===== src/rtl/logic_unit_pipe_if.sv =====
// Request/result handshake bundle for the logical-unit pipeline.
// The upstream side is in_*; the downstream side is out_*.
interface logic_unit_pipe_if #(
   parameter int WIDTH = 32
);
   logic             in_valid;
   logic             in_ready;
   logic [2:0]       in_op;
   logic [WIDTH-1:0] in_a;
   logic [WIDTH-1:0] in_b;
   logic             out_valid;
   logic             out_ready;
   logic [WIDTH-1:0] out_result;
   logic             out_zero;
   logic             out_neg;
   logic             out_err;

   modport master (
      output in_valid, in_op, in_a, in_b, out_ready,
      input  in_ready, out_valid, out_result,
      input  out_zero, out_neg, out_err
   );

   modport slave (
      input  in_valid, in_op, in_a, in_b, out_ready,
      output in_ready, out_valid, out_result,
      output out_zero, out_neg, out_err
   );
endinterface


===== src/rtl/logic_unit_pipe.sv =====
// Two-stage logical unit: operand register, then result register with
// zero/neg/err flags, under valid/ready handshakes on both sides.
module logic_unit_pipe #(
   parameter int WIDTH = 32,
   parameter int CNT_W = 16
) (
   input  logic             clk,
   input  logic             rst_n,
   logic_unit_pipe_if.slave bus,
   output logic [CNT_W-1:0] done_cnt
);
   typedef struct packed {
      logic [2:0]       op;
      logic [WIDTH-1:0] a;
      logic [WIDTH-1:0] b;
   } s1_t;

   logic             s1_valid;
   s1_t              s1;
   logic             out_valid;
   logic [WIDTH-1:0] out_result;
   logic             out_zero;
   logic             out_neg;
   logic             out_err;
   logic             s2_adv;
   logic             in_ready;
   logic [WIDTH-1:0] f_res;
   logic             f_err;

   assign s2_adv   = !out_valid || bus.out_ready;
   assign in_ready = !s1_valid || s2_adv;

   assign bus.in_ready   = in_ready;
   assign bus.out_valid  = out_valid;
   assign bus.out_result = out_result;
   assign bus.out_zero   = out_zero;
   assign bus.out_neg    = out_neg;
   assign bus.out_err    = out_err;

   // Opcode 111 falls through to the default: zero result, err raised.
   always_comb begin
      f_res = '0;
      f_err = 1'b0;
      unique case (1'b1)
         (s1.op == 3'b000): f_res = s1.a & s1.b;
         (s1.op == 3'b001): f_res = s1.a | s1.b;
         (s1.op == 3'b010): f_res = s1.a ^ s1.b;
         (s1.op == 3'b011): f_res = ~(s1.a | s1.b);
         (s1.op == 3'b100): f_res = ~(s1.a & s1.b);
         (s1.op == 3'b101): f_res = ~(s1.a ^ s1.b);
         (s1.op == 3'b110): f_res = ~s1.a;
         default:           f_err = 1'b1;
      endcase
   end

   always_ff @(posedge clk or negedge rst_n) begin
      if (!rst_n) begin
         s1_valid <= 1'b0;
         s1       <= '0;
      end else if (bus.in_valid && in_ready) begin
         s1_valid <= 1'b1;
         s1       <= '{op: bus.in_op, a: bus.in_a, b: bus.in_b};
      end else if (s2_adv) begin
         s1_valid <= 1'b0;
      end
   end

   always_ff @(posedge clk or negedge rst_n) begin
      if (!rst_n) begin
         out_valid  <= 1'b0;
         out_result <= '0;
         out_zero   <= 1'b0;
         out_neg    <= 1'b0;
         out_err    <= 1'b0;
      end else if (s2_adv) begin
         out_valid <= s1_valid;
         if (s1_valid) begin
            out_result <= f_res;
            out_zero   <= (f_res == '0);
            out_neg    <= f_res[WIDTH-1];
            out_err    <= f_err;
         end
      end
   end

   always_ff @(posedge clk or negedge rst_n) begin
      if (!rst_n) begin
         done_cnt <= '0;
      end else if (out_valid && bus.out_ready) begin
         done_cnt <= done_cnt + CNT_W'(1);
      end
   end
endmodule


===== src/flat_wrapper.sv =====
// flat-port wrapper written by rule: the top's interface ports become plain ports
module logic_unit_pipe_flat 
#(
   parameter int WIDTH = 32,
   parameter int CNT_W = 16
)
  (clk, rst_n, done_cnt, bus_in_valid, bus_in_op, bus_in_a, bus_in_b, bus_out_ready, bus_in_ready, bus_out_valid, bus_out_result, bus_out_zero, bus_out_neg, bus_out_err);
  logic_unit_pipe_if #(.WIDTH(WIDTH)) bus_i ();
  input  logic clk;
  input  logic rst_n;
  output logic [CNT_W-1:0] done_cnt;
  input wire logic [$bits(bus_i.in_valid)-1:0] bus_in_valid;
  input wire logic [$bits(bus_i.in_op)-1:0] bus_in_op;
  input wire logic [$bits(bus_i.in_a)-1:0] bus_in_a;
  input wire logic [$bits(bus_i.in_b)-1:0] bus_in_b;
  input wire logic [$bits(bus_i.out_ready)-1:0] bus_out_ready;
  output wire logic [$bits(bus_i.in_ready)-1:0] bus_in_ready;
  output wire logic [$bits(bus_i.out_valid)-1:0] bus_out_valid;
  output wire logic [$bits(bus_i.out_result)-1:0] bus_out_result;
  output wire logic [$bits(bus_i.out_zero)-1:0] bus_out_zero;
  output wire logic [$bits(bus_i.out_neg)-1:0] bus_out_neg;
  output wire logic [$bits(bus_i.out_err)-1:0] bus_out_err;
  assign bus_i.in_valid = bus_in_valid;
  assign bus_i.in_op = bus_in_op;
  assign bus_i.in_a = bus_in_a;
  assign bus_i.in_b = bus_in_b;
  assign bus_i.out_ready = bus_out_ready;
  assign bus_in_ready = bus_i.in_ready;
  assign bus_out_valid = bus_i.out_valid;
  assign bus_out_result = bus_i.out_result;
  assign bus_out_zero = bus_i.out_zero;
  assign bus_out_neg = bus_i.out_neg;
  assign bus_out_err = bus_i.out_err;
  logic_unit_pipe #(.WIDTH(WIDTH), .CNT_W(CNT_W)) u_core (.clk(clk), .rst_n(rst_n), .bus(bus_i), .done_cnt(done_cnt));
endmodule

===== config.mk =====
export PLATFORM = asap7
export DESIGN_NAME = logic_unit_pipe_flat
export DESIGN_NICKNAME = d
export VERILOG_FILES = /design/src/rtl/logic_unit_pipe_if.sv /design/src/rtl/logic_unit_pipe.sv /design/src/flat_wrapper.sv
export SDC_FILE = /design/constraint.sdc
export NUM_CORES = 1
export LEC_CHECK = 0
export BUFFER_PORTS_ARGS = -buffer_cell BUFx2_ASAP7_75t_R
export CORE_ASPECT_RATIO = 0.8
export CORE_UTILIZATION = 36
export CORNER = TC
export DETAILED_ROUTE_END_ITERATION = 12
export GPL_ROUTABILITY_DRIVEN = 0
export PLACE_DENSITY_LB_ADDON = 0.08
export SETUP_SLACK_MARGIN = 5.0
export SLEW_MARGIN = 10
export SYNTH_ARGS = -nofsm -noshare
export SYNTH_HDL_FRONTEND = slang
export SYNTH_SLANG_ARGS = --single-unit

===== constraint.sdc =====
# times in ps, capacitances in fF
create_clock -name clk -period 320 [get_ports clk]
set_input_delay 16 -clock clk [delete_from_list [all_inputs] [get_ports clk]]
set_output_delay 16 -clock clk [all_outputs]
set_load 2 [all_outputs]

==> qor.csv, run 1 <==
metric,value,unit
status,"complete, but fails checks",
failing checks,negative setup slack,
most common flop cell mapped by yosys,DFFASRHQNx1,
"top cells by area, synth","DFFASRHQNx1, NOR2x1, AO21x1",
P_leak,114,nW
clock sink count,119,
worst-path fanout max,2,
Syn Area/Cell,0.137,µm²
Hold Fails Final Rpt,0,
Slew @ Worst Pin,180,ps
startpoint types,flop,
drt drc,0,
Post-synth top cells,"NOR2x1, DFFASRHQNx1, AO21x1, INVx1, NAND2x1",
DPL Wire Length,1.79,mm
HP Class,in2reg,
Netlist cell types,24,
Worst-path clk slew,14,ps
first-pass GRT wire length,4.14,mm
Vias/cell,6.35,
cells after synthesis,758,
Max Cap Violations,0,
root buffer cell,BUFx4,
CTS max path bufs,2,
Period minus WS final,337,ps
# IOs,124,
register area share after synthesis,43.5,%
WP data required,384,ps
post-synthesis register bit count,119,
"count leader, synth",NOR2x1,
Pwr per Cell Area,12600,nW/µm²
peak supply drop,4.62,mV
final period utilization,105,%
P&R area growth vs syn,48.8,%
skew final,4.63,ps
final wirelength,2.67,mm
total congestion overflow,0,
async set-reset flop share out of synthesis,100,%
IO Port Bufs,123,
H-tree depth,4,
core area,281,µm²
worst hold slack,5.23,ps
# nets final,1400,
CTS tree,done,
Max Slew Vio Count,0,
final core utilization,54.9,%
WP data arrival,402,ps
largest area contributor in the synthesized netlist,DFFASRHQNx1,
drt first pass iters,4,
DR iter-0 viols,213,
Crit. End Element,flop,
Cell Rows,55,
starting density of the core,36.9,%
via count,9209,
placed cell area,125,µm²
Cells after DPL,1129,
Worst slew margin,43.8,%
RSZ-0062 raised after global routing,true,
TritonCTS buffer count,17,
vias in the first global route,8433,
Die H,17.2,µm
Layout Cells excl Fill,1451,
DIE AREA,361,µm²
clock insertion delay at the later pin of the skew report,84,ps
fraction of layout instances using a drive strength above 1,49.1,%
gr usage total,8.93,%
Synth top area share,43.5,%
Overall Power,0.00194,W
largest net degree at the start of global routing,79,
wire per inst,1.84,µm
post-synthesis instance area,104,µm²
Finished Cell Area,154,µm²
n_diodes,0,
Crit Path Category,reg2reg,
synth warn,1,
Final setup viols,8,
Post-DRT Antenna Nets,0,
setup ws final,-17.4,ps
FMAX,2960,MHz
Die W,21.0,µm
-- worst paths after layout --
kind	startpoint	cells after the start	end	slack (ps)
max	u_core.done_cnt[1]	8	u_core.done_cnt[14]	-17
min	bus_in_b[23]	5	u_core.s1[23]	5
max reg2reg	u_core.done_cnt[1]	8	u_core.done_cnt[14]	-17
min reg2reg	u_core.bus.out_result[11]	1	u_core.bus.out_result[11]	66
max in group asynchronous	rst_n	5	u_core.bus.out_result[3]	229
min in group asynchronous	rst_n	5	u_core.bus.out_result[22]	11
-- critical path, cell delays in order (launching register included) --
cell and delay (ps):
DFFASRHQNx1 61, OR3x1 37, OR5x1 49, OR5x1 48
OR4x1 44, OR2x2 27, BUFx3 20, NOR2x1 10
OA21x2 21
-- cells by family (layout without fill, tap and decap cells) --
kind of cell	Yosys count	in the layout	share of synthesized area [%]
and+or+nand+nor	306	308	26.9
xor gates and xnor gates	11	11	1.71
buffers and inverters	119	582	6.59
DFF	119	119	43.5
other	1	119	0.0421
AOI/OAI and AO/OA	202	202	21.3
-- state kept, by name, indices dropped and copies added (netlist names) --
register               cells
u_core.bus.out_err         1
u_core.s1                 67
u_core.bus.out_result     31
u_core.bus.out_zero        1
u_core.done_cnt           16
u_core.bus.out_neg         1
u_core.s1_valid            1
u_core.bus.out_valid       1
-- cell usage in the layout, fill, tap and decap left out, types with 4 or more instances in the layout --
| cell | Yosys | final |
|---|---|---|
| OR2x2 | 10 | 9 |
| AOI221x1 | 6 | 6 |
| AND2x2 | 16 | 12 |
| OAI21x1 | 6 | 6 |
| INVx1 | 63 | 61 |
| AO21x1 | 73 | 73 |
| NOR2x2 | 0 | 9 |
| AND4x1 | 26 | 26 |
| XNOR2x2 | 10 | 10 |
| AND5x1 | 8 | 8 |
| OR5x1 | 4 | 4 |
| NAND2x1 | 62 | 59 |
| TIEHIx1 | 1 | 119 |
| OR3x1 | 15 | 14 |
| BUFx6f | 0 | 25 |
| OA211x2 | 42 | 42 |
| OR4x1 | 26 | 26 |
| OAI22x1 | 29 | 29 |
| DFFASRHQNx1 | 119 | 119 |
| BUFx3 | 0 | 63 |
| AND3x1 | 16 | 16 |
| OA21x2 | 44 | 44 |
| NOR2x1 | 123 | 114 |
| BUFx2 | 56 | 398 |
| AND2x4 | 0 | 5 |
| BUFx10 | 0 | 21 |
-- final cells by class --
cell class / instances / area, µm²
inverter: 63 / 2.78
tie: 119 / 5.21
multi-input combinational: 521 / 53.2
fill: 1579 / 127
timing repair buffer: 488 / 39.8
clock buffer: 31 / 5.22
sequential: 119 / 45.1
tap: 110 / 3.21
-- repair_timing --
action | CTS | global route
setup buffers | 9 | 8
gates cloned | 5 | 1
hold buffers | 236 | 33
endpoints found under the setup margin | 32 | 60
hold endpoints to repair | 106 | 33
resized for setup | 29 | 19
pin swaps | 51 | 30
-- layer usage --
layer / routed length (µm) / vias up / track usage [%]
M2: 1170 / 4997 / 23.4
M4: 228 / 90 / 2.68
M5: 93 / 0 / 2.73
M6: 0 / 0 / 0
M3: 1170 / 477 / 15.5
M1: - / 3645 / -
M7: 0 / - / 0
-- through the flow --
stage,setup slack [ps],TNS [ps]
after floorplan,-37.1,-73.3
after global placement,-29.1,-82.5
after detailed placement,-30.3,-88.7
after CTS,-21.0,-69.8
after global routing,-24.1,-203
final,-17.4,-61.8
-- report_power, final --
group	internal (W)	switching (W)	total, W
clock network	0.000322	0.000174	0.000496
logic	0.000460	0.000395	0.000855
registers	0.000507	0.0000850	0.000592
Note: power is estimated with default switching activity, not from simulation.
==> run 2: changes to the inputs <==
ABC_AREA = 1   (was not set)
RECOVER_POWER = 25   (was not set)
TNS_END_PERCENT = 30   (was not set)
==> run 2 against run 1 <==
Against the previous run: synthesized cell count rose by 40%; cell count rose by 19%; via count rose by 13%; the run now ends clean; maximum frequency rose by 6.1%; register-to-register slack improved by 19 ps; sequential power rose by 6.8%; clock skew rose by 2.2 ps; cell area rose by 13%; non-clock buffer count fell by 51; die area rose by 22%; wire length rose by 21%.
==> qor.csv, run 2 <==
metric,value,unit,change
core area,353,µm²,+26%
M4 Use GR,2.05,%,-0.63 points
Worst slew margin,36.1,%,-7.6 points
starting density of the core,36.6,%,-0.33 points
Period minus WS final,318,ps,-19.4 ps
Pwr per Cell Area,12100,nW/µm²,-4.1%
sequential share of power,30.1,%,-0.4 points
skew final,6.83,ps,+2.20 ps
cells after synthesis,1061,,+40%
P_leak,130,nW,+14%
P_int,0.00128,W,-0.38%
RR Endpoint,u_core.bus.out_zero,,
final period utilization,99.4,%,-6.1 points
clock insertion delay at the later pin of the skew report,87,ps,+3 ps
"count leader, synth",NAND2x1,,
largest net degree at the start of global routing,40,,-49%
DR iter-0 viols,172,,-19%
drt drc,0,,unchanged
CTS tree,done,,
Crit Path Category,reg2reg,,
worst-path fanout max,17,,+15
Hold Path Depth,5,,unchanged
DPL Wire Length,2.32,mm,+30%
placed cell area,151,µm²,+21%
post-synthesis instance area,129,µm²,+24%
Crit. End Element,flop,,
Hold Fails Final Rpt,0,,unchanged
number of fill cells,2047,,+30%
n_diodes,0,,unchanged
Netlist cell types,23,,-4.2%
Syn Area/Cell,0.122,µm²,-11%
status,completed,,
CTS max path bufs,2,,unchanged
R2R setup slack,2,ps,+19 ps
WP data required,385,ps,about the same
register area share after synthesis,34.9,%,-8.5 points
Net Sw Frac,38.9,%,+5.2 points
synth warn,1,,unchanged
worst r2r src,u_core.s1[64],,
gr usage total,8.95,%,+0.022 points
WHS Endpoint,u_core.s1[36],,
max reg flops,67,,unchanged
FMAX,3140,MHz,+6.1%
R2R cell count,12,,+4
most frequent cells in the layout,"BUFx2, NAND2x1, NOR2x1, INVx1",,
DIE AREA,439,µm²,+22%
Post-DRT Antenna Nets,0,,unchanged
# nets final,1654,,+18%
wire per inst,1.87,µm,+2.1%
async set-reset flop share out of synthesis,100,%,unchanged
peak supply drop,5.28,mV,+14%
TritonCTS buffer count,17,,unchanged
post-synthesis register bit count,119,,unchanged
register area,45.1,µm²,unchanged
largest registers,"u_core.s1 (67), u_core.bus.out_result (31), u_core.done_cnt (16)",,
M3 Track Usage GR,15.9,%,+0.39 points
area of the multi-input gates,74.8,µm²,+41%
startpoint types,flop,,
via count,10400,,+13%
IO Port Bufs,123,,unchanged
Worst-path clk slew,16,ps,+2 ps
Layout Cells excl Fill,1720,,+19%
Cells after DPL,1449,,+28%
Slew @ Worst Pin,204,ps,+24.5 ps
H-tree depth,4,,unchanged
Die H,18.9,µm,+10%
Finished Cell Area,174,µm²,+13%
Max Slew Vio Count,0,,unchanged
crit path max-delay cell type,DFFASRHQNx1,,
HP Class,in2reg,,
Vias/cell,6.06,,-4.5%
vias in the first global route,9581,,+14%
"top cells by area, synth","DFFASRHQNx1, NAND2x1, NOR2x1",,
largest area contributor in the synthesized netlist,DFFASRHQNx1,,
final wirelength,3.22,mm,+21%
root buffer cell,BUFx4,,
Post-synth top cells,"NAND2x1, NOR2x1, INVx1, DFFASRHQNx1, AO21x1",,
clock sink count,119,,unchanged
total congestion overflow,0,,unchanged
# IOs,124,,unchanged
Die W,23.2,µm,+10%
worst-path cell chain,"NAND2x1, NOR2x1, BUFx6f, NAND2x1, NAND2x1, NOR2x1, NAND2x1, NOR2x1, NAND2x1, NOR2x1, NAND2x1, OAI21x1",,
Synth top area share,34.9,%,-8.5 points
Cell Rows,62,,+13%
clock network fraction of design power,24.3,%,-1.2 points
drt first pass iters,3,,-1
WP data arrival,383,ps,-19 ps
first-pass GRT wire length,4.93,mm,+19%
P&R area growth vs syn,34.8,%,
routing usage on M2,23.8,%,+0.42 points
most common flop cell mapped by yosys,DFFASRHQNx1,,
Net Sw Power,0.000816,W,+25%
combinational share of power,45.6,%,+1.6 points
GRT busiest layer,M2,,
Final setup viols,0,,-8
RSZ-0062 raised after global routing,true,,
Max Cap Violations,0,,unchanged
Top reg by flops,u_core.s1,,
CP max stage delay,72,ps,+12 ps
fraction of layout instances using a drive strength above 1,36.5,%,-13 points
"most common cell after layout, fill and taps aside",BUFx2,,
Hold Path Origin,bus_in_a[4],,
Crit path top cell by count,NAND2x1,,
## run 2: layout make-up
| type | instances | share of cell area [%] |
|---|---|---|
| timing repair buffer | 437 | 19.9 |
| tie | 119 | 2.99 |
| sequential | 119 | 25.9 |
| clock buffer | 24 | 2.66 |
| tap | 124 | 2.08 |
| clock inverter | 8 | 0.393 |
| multi-input combinational | 765 | 42.9 |
| inverter | 124 | 3.14 |
## run 2: kinds of logic after synthesis
logic type / after synthesis / synth area share (%)
flip-flops: 119 / 34.9
AO/OA/AOI/OAI: 184 / 13.9
AND/OR/NAND/NOR: 541 / 38.9
other: 1 / 0.0339
XOR/XNOR: 40 / 4.97
buffers and inverters: 176 / 7.35
## run 2: how the worst max path moves through the flow
| stage | startpoint | end | slack, ps | cells past startpoint |
|---|---|---|---|---|
| floorplan | u_core.s1[65] | u_core.bus.out_zero | 1 | 11 |
| finish | u_core.s1[64] | u_core.bus.out_zero | 2 | 12 |
| global route | u_core.s1[64] | u_core.bus.out_zero | -14 | 12 |
| CTS | u_core.s1[64] | u_core.bus.out_zero | 2 | 12 |
| global placement | u_core.s1[65] | u_core.bus.out_zero | 0.5 | 12 |
| detailed placement | u_core.s1[65] | u_core.bus.out_zero | -0.02 | 12 |
## run 2: power by group through the flow
stage	Sequential [W]	Clock, W	Combinational [W]
floorplan	0.000618	0	0.000664
global placement	0.000642	0	0.000891
detailed placement	0.000642	0	0.000894
CTS	0.000634	0.000519	0.000958
global route	0.000641	0.000533	0.00101
finish	0.000632	0.000511	0.000958
## run 2: critical path, delay by kind of cell, from the launching register on
kind	cells	cell delay, ps
AOI/OAI and AO/OA	1	12
buffers and inverters	1	30
DFF	1	72
and+or+nand+nor	10	170
## run 2: metal layers
| layer | vias to the layer above | wire, µm | part of all wire, % |
|---|---|---|---|
| M1 | 4197 | - | - |
| M2 | 5688 | 1510 | 47 |
| M3 | 441 | 1400 | 43 |
| M4 | 101 | 218 | 6.8 |
| M5 | 0 | 100 | 3.1 |
| M6 | 0 | 0 | 0 |
| M7 | - | 0 | 0 |
## run 2: through the flow
| step | total power, W | setup TNS (ps) | setup slack [ps] | hold slack (ps) | util (%) |
|---|---|---|---|---|---|
| final | 0.00210 | 0 | 2.01 | 4.72 | 49.3 |
| after global routing | 0.00218 | -14.4 | -14.4 | 0.0884 | 49.3 |
| after CTS | 0.00211 | 0 | 2.14 | 0.0965 | 49.1 |
| after detailed placement | 0.00154 | -0.0227 | -0.0227 | 43.3 | 42.7 |
| after global placement | 0.00153 | 0 | 0.536 | 43.2 | 42.7 |
| after floorplan | 0.00128 | 0 | 1.23 | -5.16 | - |
## run 2: what timing repair did
action,in CTS,in global routing
setup endpoints to repair,2,3
cloned,0,2
gates resized for setup,5,10
hold buffers,232,3
pin swaps,0,2
endpoints found under the hold margin,110,3
setup buffers,2,0
==> run 3: changes to the inputs <==
--- a/config.mk
+++ b/config.mk
@@ -9,3 +9,3 @@
 export BUFFER_PORTS_ARGS = -buffer_cell BUFx2_ASAP7_75t_R
-export CORE_ASPECT_RATIO = 0.8
+export CORE_ASPECT_RATIO = 1.5
 export CORE_UTILIZATION = 36
==> constraint.sdc (replaced) <==
# times in ps, capacitances in fF
create_clock -name clk -period 370 [get_ports clk]
set_input_delay 18.5 -clock clk [delete_from_list [all_inputs] [get_ports clk]]
set_output_delay 18.5 -clock clk [all_outputs]
set_load 5 [all_outputs]
==> run 3 against run 2 <==
Against the previous run: count of clock-buffer cells in the layout fell by 2; wire length is 11% lower; register-to-register slack better by 24 ps; sequential share of layout area increased by 1.2 points; largest power group unchanged; setup slack improved by 24 ps; flip-flop and latch count unchanged; the flow now finishes with violations (max-capacitance violations, max-slew violations); first-iteration DRC count shrank 16%; critical endpoint unchanged.
==> qor.csv, run 3 (synthesis gave the netlist of run 2 again) <==
metric,value,unit,change
P_leak,118,nW,-8.9%
n_diodes,0,,unchanged
status,"complete, but fails checks",,
Period minus WS final,344,ps,+26.3 ps
HP Class,in2reg,,
startpoint types,flop,,
Net Sw Frac,39.9,%,+1.1 points
P_int,0.00115,W,-11%
worst-path cell chain,"NOR2x2, BUFx3, NAND2x1, OAI21x1, NOR2x1, NAND2x1, NOR2x1, NAND2x1, NOR2x1, NAND2x1, OAI21x1",,
WP data required,427,ps,+42 ps
# nets final,1536,,-7.1%
clock network fraction of design power,29.3,%,+5.0 points
Overall Power,0.00191,W,-8.9%
CTS max path bufs,2,,unchanged
largest registers,"u_core.s1 (67), u_core.bus.out_result (31), u_core.done_cnt (16)",,
IO Port Bufs,123,,unchanged
WHS Endpoint,u_core.s1[24],,
Post-DRT Antenna Nets,0,,unchanged
largest net degree at the start of global routing,120,,+200%
wire per inst,1.74,µm,-7.0%
Cells after DPL,1447,,-0.14%
# IOs,124,,unchanged
failing checks,"max-capacitance violations, max-slew violations",,
Net Sw Power,0.000764,W,-6.5%
H-tree depth,4,,unchanged
peak supply drop,3.86,mV,-27%
Crit. End Element,flop,,
crit path max-delay cell type,DFFASRHQNx1,,
Crit Path Category,reg2reg,,
R2R cell count,11,,-1
Vias/cell,5.87,,-3.2%
DIE AREA,440,µm²,+0.24%
Crit path top cell by count,NAND2x1,,
Final setup viols,0,,unchanged
CP top delay family,simple AND/OR/NAND/NOR gates,,
first-pass GRT wire length,4.56,mm,-7.5%
via count,9667,,-7.3%
Pwr per Cell Area,11500,nW/µm²,-4.6%
Layout Cells excl Fill,1648,,-4.2%
worst hold slack,7.04,ps,+2.32 ps
FMAX,2900,MHz,-7.6%
Post-CTS Setup Repair Bufs,0,,-2
combinational share of power,42.1,%,-3.5 points
drt first pass iters,4,,+1
Worst slew margin,-76.2,%,-110 points
Cell Rows,85,,+37%
DR iter-0 viols,144,,-16%
Hold Path Depth,5,,unchanged
fraction of layout instances using a drive strength above 1,31.2,%,-5.3 points
Top reg by flops,u_core.s1,,
RR Endpoint,u_core.bus.out_zero,,
core area,353,µm²,about the same
Max Cap Violations,1,,+1
CTS tree,done,,
total congestion overflow,0,,unchanged
worst r2r src,u_core.s1[65],,
TNS Setup,0,ps,unchanged
DPL Wire Length,2.05,mm,-12%
drt drc,0,,unchanged
P&R area growth vs syn,28.7,%,
Max Slew Vio Count,120,,+120
max reg flops,67,,unchanged
Die H,25.2,µm,+33%
starting density of the core,36.6,%,about the same
final wirelength,2.87,mm,-11%
RSZ-0062 raised after global routing,false,,
final period utilization,93.1,%,-6.3 points
R2R setup slack,26,ps,+24 ps
WP data arrival,402,ps,+19 ps
clock insertion delay at the later pin of the skew report,80,ps,-7 ps
"most common cell after layout, fill and taps aside",BUFx2,,
Worst-path clk slew,12,ps,-3 ps
TritonCTS buffer count,17,,unchanged
sequential share of power,28.6,%,-1.5 points
placed cell area,147,µm²,-2.6%
Hold Fails Final Rpt,0,,unchanged
clock sink count,119,,unchanged
CP max stage delay,81,ps,+9 ps
Finished Cell Area,166,µm²,-4.5%
skew final,6.58,ps,-0.250 ps
Hold Path Origin,bus_in_b[24],,
Buf/Inv on CP,1,,unchanged
most frequent cells in the layout,"BUFx2, NAND2x1, NOR2x1, INVx1",,
vias in the first global route,9231,,-3.7%
worst-path fanout max,10,,-7
root buffer cell,BUFx8,,
Slew @ Worst Pin,564,ps,+359 ps
gr usage total,8.18,%,-0.77 points
Die W,17.5,µm,-25%
run 3: how the worst max path moves through the flow:
| stage | startpoint | end | slack [ps] | cells past startpoint |
|---|---|---|---|---|
| final | u_core.s1[65] | u_core.bus.out_zero | 26 | 11 |
| after global routing | u_core.s1[64] | u_core.bus.out_zero | 9 | 13 |
| after CTS | u_core.s1[66] | u_core.bus.out_zero | 22 | 12 |
| after detailed placement | u_core.s1[65] | u_core.bus.out_zero | 26 | 11 |
| after global placement | u_core.s1[64] | u_core.bus.out_zero | 27 | 13 |
| after floorplan | u_core.s1[64] | u_core.bus.out_zero | 50 | 12 |
run 3: metrics by stage:
stage | setup WS, ps | util [%]
3_3_place_gp | 26.8 | 41.6
6_report | 25.7 | 47.1
2_1_floorplan | 50.4 | -
5_1_grt | 9.10 | 47.1
4_1_cts | 22.2 | 47.1
3_5_place_dp | 25.7 | 41.6
run 3: area by class of cell:
type | instances | area [µm²]
Tap cell | 170 | 4.96
Sequential cell | 119 | 45.1
Clock inverter | 10 | 0.802
Fill cell | 2069 | 187
Multi-Input combinational cell | 765 | 74.6
Clock buffer | 22 | 6.24
Tie cell | 119 | 5.21
Inverter | 124 | 5.45
Timing Repair Buffer | 319 | 24.0
run 3: repair_timing:
| action | CTS | global route |
|---|---|---|
| setup endpoints to repair | 0 | 1 |
| hold buffers | 169 | 0 |
| resized for setup | 0 | 1 |
| hold endpoints to repair | 171 | 0 |
run 3: power by group through the flow:
stage / sequential (W) / clock (W) / combinational (W)
floorplan: 0.000535 / 0 / 0.000640
detailed placement: 0.000553 / 0 / 0.000775
global placement: 0.000552 / 0 / 0.000774
CTS: 0.000548 / 0.000569 / 0.000814
finish: 0.000546 / 0.000561 / 0.000806
global route: 0.000556 / 0.000584 / 0.000849
run 3: worst min-delay path, cell delays in order:
cell and delay, ps:
BUFx2 15, BUFx2 17, BUFx2 17, AND3x1 15, AO21x1 17
run 3: per-layer routing:
layer | wire [µm] | vias to the layer above | GRT usage (%)
M7 | 0 | - | 0
M6 | 0 | 0 | 0
M5 | 82 | 0 | 2.52
M4 | 172 | 71 | 2.27
M3 | 1420 | 321 | 16.6
M2 | 1200 | 5313 | 18.6
M1 | - | 3962 | -
